`config.mk`:
```
export PLATFORM = ihp-sg13g2
export DESIGN_NAME = adder_4bit
export DESIGN_NICKNAME = d
export VERILOG_FILES = /design/src/rtl/adder_4bit_full_adder.sv /design/src/rtl/adder_4bit.sv
export SDC_FILE = /design/constraint.sdc
export NUM_CORES = 1
export LEC_CHECK = 0
export BUFFER_PORTS_ARGS = -buffer_cell sg13g2_buf_2
export CAP_MARGIN = 30
export CORE_AREA = 20 20 83 86
export CTS_CLUSTER_DIAMETER = 100
export CTS_CLUSTER_SIZE = 7
export DETAILED_ROUTE_END_ITERATION = 12
export DIE_AREA = 0 0 103 106
export GPL_TIMING_DRIVEN = 0
export MAX_ROUTING_LAYER = Metal4
export SYNTH_ARGS = -nofsm -noshare
export SYNTH_HDL_FRONTEND = slang
export SYNTH_SLANG_ARGS = --single-unit
```
`constraint.sdc`:
```
create_clock -name clk -period 0.8 [get_ports clk]
set_input_delay 0.16 -clock clk [delete_from_list [all_inputs] [get_ports clk]]
set_output_delay 0.16 -clock clk [all_outputs]
set_load 0.02 [all_outputs]
```
`src/rtl/adder_4bit_full_adder.sv`:
```
// One-bit full adder: the single stage of the ripple-carry chain.
// Purely combinational; the enclosing adder supplies all registering.
module full_adder (
    input  logic a,
    input  logic b,
    input  logic cin,
    output logic s,
    output logic cout
);

    // Sum is the parity of the three inputs.
    // A carry is generated when both operand bits are set,
    // or propagated when exactly one is set and a carry arrives.
    assign s    = a ^ b ^ cin;
    assign cout = (a & b) | (cin & (a ^ b));

endmodule

```
`src/rtl/adder_4bit.sv`:
```
// Registered ripple-carry adder: {Cout,Sum} = A + B + Cin, plus signed overflow.
// One cycle of latency. out_valid marks a freshly accepted result.
// Sum/Cout/Ovf keep their last result while no new operands are accepted.
module adder_4bit #(
    parameter int WIDTH = 4
) (
    input  logic             clk,
    input  logic             rst_n,
    input  logic             in_valid,
    input  logic [WIDTH-1:0] A,
    input  logic [WIDTH-1:0] B,
    input  logic             Cin,
    output logic             out_valid,
    output logic [WIDTH-1:0] Sum,
    output logic             Cout,
    output logic             Ovf
);

    // Carry chain: c[i] is the carry into bit i, and c[WIDTH] is the final carry out.
    logic [WIDTH:0]   c;
    logic [WIDTH-1:0] s;

    logic             out_valid_d, out_valid_q;
    logic [WIDTH-1:0] sum_d, sum_q;
    logic             cout_d, cout_q;
    logic             ovf_d, ovf_q;

    assign c[0] = Cin;

    genvar i;
    generate
        for (i = 0; i < WIDTH; i++) begin : g_ripple
            full_adder u_fa (
                .a    (A[i]),
                .b    (B[i]),
                .cin  (c[i]),
                .s    (s[i]),
                .cout (c[i+1])
            );
        end
    endgenerate

    // Next-state select: capture a new result on in_valid, otherwise hold.
    always_comb begin
        // NOTE: every output of this block gets a default before any branch,
        // so no path leaves a signal unassigned and no latch is inferred.
        out_valid_d = in_valid;
        sum_d       = sum_q;
        cout_d      = cout_q;
        ovf_d       = ovf_q;
        if (in_valid) begin
            sum_d  = s;
            cout_d = c[WIDTH];
            // Signed overflow: the carry into the MSB differs from the carry out of it.
            ovf_d  = c[WIDTH] ^ c[WIDTH-1];
        end
    end

    // Output registers with asynchronous clear.
    always_ff @(posedge clk or negedge rst_n) begin
        if (!rst_n) begin
            out_valid_q <= 1'b0;
            sum_q       <= '0;
            cout_q      <= 1'b0;
            ovf_q       <= 1'b0;
        end else begin
            // NOTE: state updates use non-blocking assignments, so every flop
            // samples its _d value from before this edge, whatever the statement order.
            out_valid_q <= out_valid_d;
            sum_q       <= sum_d;
            cout_q      <= cout_d;
            ovf_q       <= ovf_d;
        end
    end

    assign out_valid = out_valid_q;
    assign Sum       = sum_q;
    assign Cout      = cout_q;
    assign Ovf       = ovf_q;

endmodule

```
==> impl_metrics.yaml, run 1 <==
place:
  dp_hpwl_um: 1390
  place_ws_ns: -0.174
  portBuffers: 18
  dp.cells: 68
  place_area_um2: 956
  gp_congestion: 0.603
global_route:
  grt_pass1_vias: 427
  grt.overflow.total: 0
  grt_max_degree: 9
  grtUsageTotal: 0.0307
  grt_pass1_wl_um: 2560
  antenna_found_initial: 0
final_layout:
  final_area_um2: 1080
  fillers: 264
  final_util: 0.286
  diodes: 0
  syn2layout_area_growth_pct: 37.4
  drive_above_1_share: 0.312
  nets: 90
  fin_cells: 77
sta:
  worst_slew_pin_slew_ns: 0.164
  rsz0062_at_grt: "true"
  fin_crit_sh: 0.972
  drv_fanout: 0
  period_minus_slack_ns: 0.778
  max_slew_margin: 0.935
  max_freq_mhz: 1290
  hold_viol_final: 0
  finalSetupViolCount: 0
  slew_violations: 0
  fin_worst_skew_ns: 0
  timing.final.ws_setup_ns: 0.0222
floorplanning:
  fp.dieW_um: 103
  die-height_um: 106
  io_pins: 19
  coreArea_um2: 3770
  die-area_um2: 10900
  initial_core_util: 0.208
  tap_cells: 0
  core.rowCount: 16
drt:
  drt_iter0_markers: 17
  top_layer: "Metal4"
  drtAntennaViolNets: 0
  first_pass_iters: 2
  wl_per_cell_um: 21.7
  drc: 0
  wl_metal4_um: 9
  metal3_wirelength_um: 770
  wl_metal2_um: 893
  vias_per_cell: 5.18
  wirelength_um: 1670
  num_vias: 399
power_and_ir_drop:
  p_per_area_nw_per_um2: 870
  peakVddDrop_mv: 1.22
  power.leakage_nw: 174
min_path:
  min_path_type: "input port to register"
  worstHoldPathCells: 1
critical_path:
  reg2regPathDepth: 1
  start_kind: "input port"
  path_cells: "buf_16 > o21ai_1 > o21ai_1 > o21ai_1 > xnor2_1 > mux2_1"
  crit_top_cell: "o21ai_1"
  crit_path_max_fanout: 3
  worstSetupPathType: "input port to register"
  slowest_stage: "o21ai_1"
  worstPathRequired_ns: 0.83
  cp.arrival_ns: 0.81
  critPathMaxStageDelay_ns: 0.16
  worstSetupEndpointType: "register"
synthesis:
  syn_inst: 49
  syn_nets: 61
  avgSynthCellArea_um2: 16.0
  syn_area_um2: 786
  yosysWarnings: 1
  seq_area_frac_synth: 0.436
  ys_types: 16
  ys_ff_latch: 7
clock_tree:
  clock_tree.root_cell: "buf_2"
  clk_pin_slew_worst_paths_ns: 0.05
  clkLatencyLatePin_ns: 0.15
  cts_hold_buf: 0
  ctsHtreeMaxLevel: 1
  clock_path_buffers: 2
  numCtsBuffers: 3
  clock-sinks: 7
  cts_tree: "done"
job:
  max_cap_violations: 0
status:
  outcome: "completed"
-- worst max-delay path: cells and delay by family --
family | cells | cell delay, ns
AOI/OAI and AO/OA | 3 | 0.35
muxes | 1 | 0.11
xor gates and xnor gates | 1 | 0.13
buffers and inverters | 1 | 0.06
-- Yosys cell counts --
cell | number | area [um^2]
or2_2 | 1 | 10.9
inv_1 | 2 | 10.9
xor2_1 | 1 | 14.5
nor2_1 | 3 | 21.8
buf_1 | 1 | 7.26
nand4_1 | 2 | 21.8
a21oi_1 | 4 | 36.3
or2_1 | 2 | 18.1
nand2b_1 | 3 | 27.2
mux2_1 | 3 | 54.4
xnor2_1 | 7 | 102
o21ai_1 | 4 | 36.3
dfrbpq_1 | 7 | 343
nand3_1 | 5 | 45.4
a21oi_2 | 1 | 14.5
nand2_1 | 3 | 21.8
-- path summary, 6_finish.rpt --
check,slack (ns),from,to
worst max-delay path,0.02,A[1],Sum[3]
worst min-delay path,0.10,in_valid,out_valid
worst max register to register,0.37,Sum[0],Sum[0]
worst min register to register,0.30,Sum[2],Sum[2]
max in group asynchronous,0.53,rst_n,Sum[2]
min in group asynchronous,0.24,rst_n,Sum[0]
-- where the power goes --
group	switching (mW)	internal, mW	total [mW]
logic	0.112	0.115	0.227
registers	0.0185	0.537	0.555
clock network	0.0792	0.0777	0.157
total	0.209	0.730	0.939
-- per-layer routing --
layer   global-route usage  vias to the layer above
Metal2              0.0561                      168
Metal1                   -                      227
Metal5                   -                        -
Metal4                   0                        0
Metal3              0.0346                        4
-- state kept, by name, summed over array words and instances (netlist names) --
signal	flops
out_valid	1
Sum	4
Ovf	1
Cout	1
-- area by class of cell --
cell class	count	area, um^2	share of cell area
Buffer	1	7.26	0.00672
Clock inverter	1	5.44	0.00504
Sequential cell	7	343	0.318
Timing Repair Buffer	24	258	0.239
Clock buffer	3	27.2	0.0252
Inverter	2	10.9	0.0101
Multi-Input combinational cell	39	428	0.397
-- per-stage QoR --
| stage | setup TNS (ns) | total power, mW | hold slack, ns |
|---|---|---|---|
| 6_report | 0 | 0.939 | 0.104 |
| 5_1_grt | -0.0311 | 0.983 | 0.0970 |
| 4_1_cts | 0 | 0.937 | 0.100 |
| 3_5_place_dp | -0.470 | 0.772 | 0.262 |
| 3_3_place_gp | -0.338 | 0.766 | 0.257 |
| 2_1_floorplan | 0 | 0.676 | 0.192 |
-- timing repair --
action | 4_1_cts | 5_1_grt
endpoints found under the setup margin | 1 | 2
gates resized for setup | 2 | 2
pin swaps | 4 | 7
setup buffers | 0 | 5
-- layout by cell type (no fill, tap or decap), drive strengths merged --
| cell | Yosys | final |
|---|---|---|
| a21oi | 5 | 5 |
| buf | 1 | 28 |
| dfrbpq | 7 | 7 |
| inv | 2 | 3 |
| mux2 | 3 | 3 |
| nand2 | 3 | 3 |
| nand2b | 3 | 3 |
| nand3 | 5 | 5 |
| nand4 | 2 | 2 |
| nor2 | 3 | 3 |
| o21ai | 4 | 4 |
| or2 | 3 | 3 |
| xnor2 | 7 | 7 |
| xor2 | 1 | 1 |
-- logic make-up (layout without fill, tap and decap cells) --
group / Yosys count / count (layout) / synth area share
xor+xnor: 8 / 8 / 0.148
buf+inv: 3 / 31 / 0.0231
compound gates: 9 / 9 / 0.111
simple gates: 19 / 19 / 0.212
mux: 3 / 3 / 0.0693
flops: 7 / 7 / 0.436
(Power assumes the default switching activity.)
==> inputs of run 2 (changes only) <==
--- a/config.mk
+++ b/config.mk
@@ -14,6 +14,7 @@
 export DIE_AREA = 0 0 103 106
 export GPL_TIMING_DRIVEN = 0
 export MAX_ROUTING_LAYER = Metal4
+export SKIP_CTS_REPAIR_TIMING = 1
 export SYNTH_ARGS = -nofsm -noshare
 export SYNTH_HDL_FRONTEND = slang
 export SYNTH_SLANG_ARGS = --single-unit
==> constraint.sdc (replaced) <==
create_clock -name clk -period 1 [get_ports clk]
set_input_delay 0.2 -clock clk [delete_from_list [all_inputs] [get_ports clk]]
set_output_delay 0.2 -clock clk [all_outputs]
set_load 0.02 [all_outputs]
==> run 2 against run 1 <==
Against the previous run: setup slack better by 0.12 ns; critical endpoint unchanged; sequential cell count stayed put; worst hold slack better by 0.040 ns.
==> impl_metrics.yaml, run 2 (synthesis gave the netlist of run 1 again) <==
sta:
  fin_crit_sh: 0.853
  worst_slew_pin_slew_ns: 0.164
  max_freq_mhz: 1170
  drv_fanout: 0
  timing.hold.ws_ns: 0.144
  period_minus_slack_ns: 0.853
  hold_viol_final: 0
  finalSetupViolCount: 0
  slew_violations: 0
  rsz0062_at_grt: "false"
  fin_worst_skew_ns: 0
  timing.final.ws_setup_ns: 0.147
  max_slew_margin: 0.934
  tns_ns: 0
drt:
  wirelength_um: 1620
  wl_metal2_um: 872
  num_vias: 374
  drc: 0
  wl_per_cell_um: 22.5
  drtAntennaViolNets: 0
  metal3_wirelength_um: 745
  first_pass_iters: 2
  vias_per_cell: 5.19
  drt_iter0_markers: 20
  wl_metal4_um: 5
critical_path:
  cp.arrival_ns: 0.89
  worstPathRequired_ns: 1.03
  worstSetupPathType: "input port to register"
  start_kind: "input port"
  worstSetupEndpointType: "register"
  crit_path_max_fanout: 4
clock_tree:
  clock_tree.root_cell: "buf_2"
  clock-sinks: 7
  clkLatencyLatePin_ns: 0.15
  cts_tree: "done"
  clk_pin_slew_worst_paths_ns: 0.05
  numCtsBuffers: 3
  ctsHtreeMaxLevel: 1
  clock_path_buffers: 2
floorplanning:
  initial_core_util: 0.208
  die-height_um: 106
  coreArea_um2: 3770
  io_pins: 19
  core.rowCount: 16
  tap_cells: 0
  fp.dieW_um: 103
  die-area_um2: 10900
final_layout:
  final_area_um2: 989
  largest_reg_flops: 4
  final_common_cell: "buf_2"
  drive_above_1_share: 0.319
  nets: 85
  diodes: 0
  layout_common_cells: "buf_2 (21), dfrbpq_1 (7), xnor2_1 (7), nand3_1 (5)"
  syn2layout_area_growth_pct: 25.9
power_and_ir_drop:
  p_per_area_nw_per_um2: 745
  peakVddDrop_mv: 0.955
  power.leakage_nw: 178
min_path:
  min_path_type: "input port to register"
place:
  portBuffers: 18
  place_ws_ns: -0.0137
  gp_congestion: 0.603
  place_area_um2: 956
  dp_hpwl_um: 1390
global_route:
  grt_pass1_wl_um: 2560
  grtUsageTotal: 0.0309
  grt_pass1_vias: 432
  antenna_found_initial: 0
  grt.overflow.total: 0
  grt_max_degree: 9
status:
  outcome: "completed"
job:
  max_cap_violations: 0
==> run 2: final timing paths <==
path / cells past startpoint / endpoint / start / slack, ns
setup reg to reg: 1 / Sum[0] / Sum[0] / 0.57
min in group asynchronous: 1 / Sum[0] / rst_n / 0.28
max in group asynchronous: 1 / Sum[2] / rst_n / 0.69
setup / recovery: 6 / Sum[3] / A[1] / 0.15
hold / removal: 1 / out_valid / in_valid / 0.14
hold reg to reg: 2 / Sum[2] / Sum[2] / 0.30
==> run 2: area by class of cell <==
type                            count  area [um^2]
Buffer                              1         7.26
Clock buffer                        3         27.2
Clock inverter                      1         5.44
Fill cell                         270         2790
Inverter                            2         10.9
Multi-Input combinational cell     39          425
Sequential cell                     7          343
Timing Repair Buffer               19          171
==> run 2: per-layer routing <==
layer / vias to the layer above / track usage / share of wire
Metal3: 2 / 0.0346 / 0.46
Metal1: 218 / - / -
Metal2: 154 / 0.0566 / 0.54
Metal5: - / - / 0
Metal4: 0 / 0 / 0.0031
==> run 2: critical path, cell delays in order <==
cell	delay, ns
buf_2	0.08
o21ai_1	0.11
o21ai_1	0.09
o21ai_1	0.16
xnor2_1	0.13
mux2_1	0.11
==> run 2: stage by stage <==
step                instances  power [mW]  utilization
floorplan                  49       0.541            -
global placement           67       0.613        0.251
detailed placement         68       0.617        0.253
CTS                        72       0.744        0.262
global route               72       0.772        0.262
finish                     72       0.736        0.262
==> run 2: power by group <==
group          internal [mW]  switching [mW]
clock network         0.0622          0.0634
registers              0.429          0.0148
logic                 0.0793          0.0871
total                  0.571           0.165
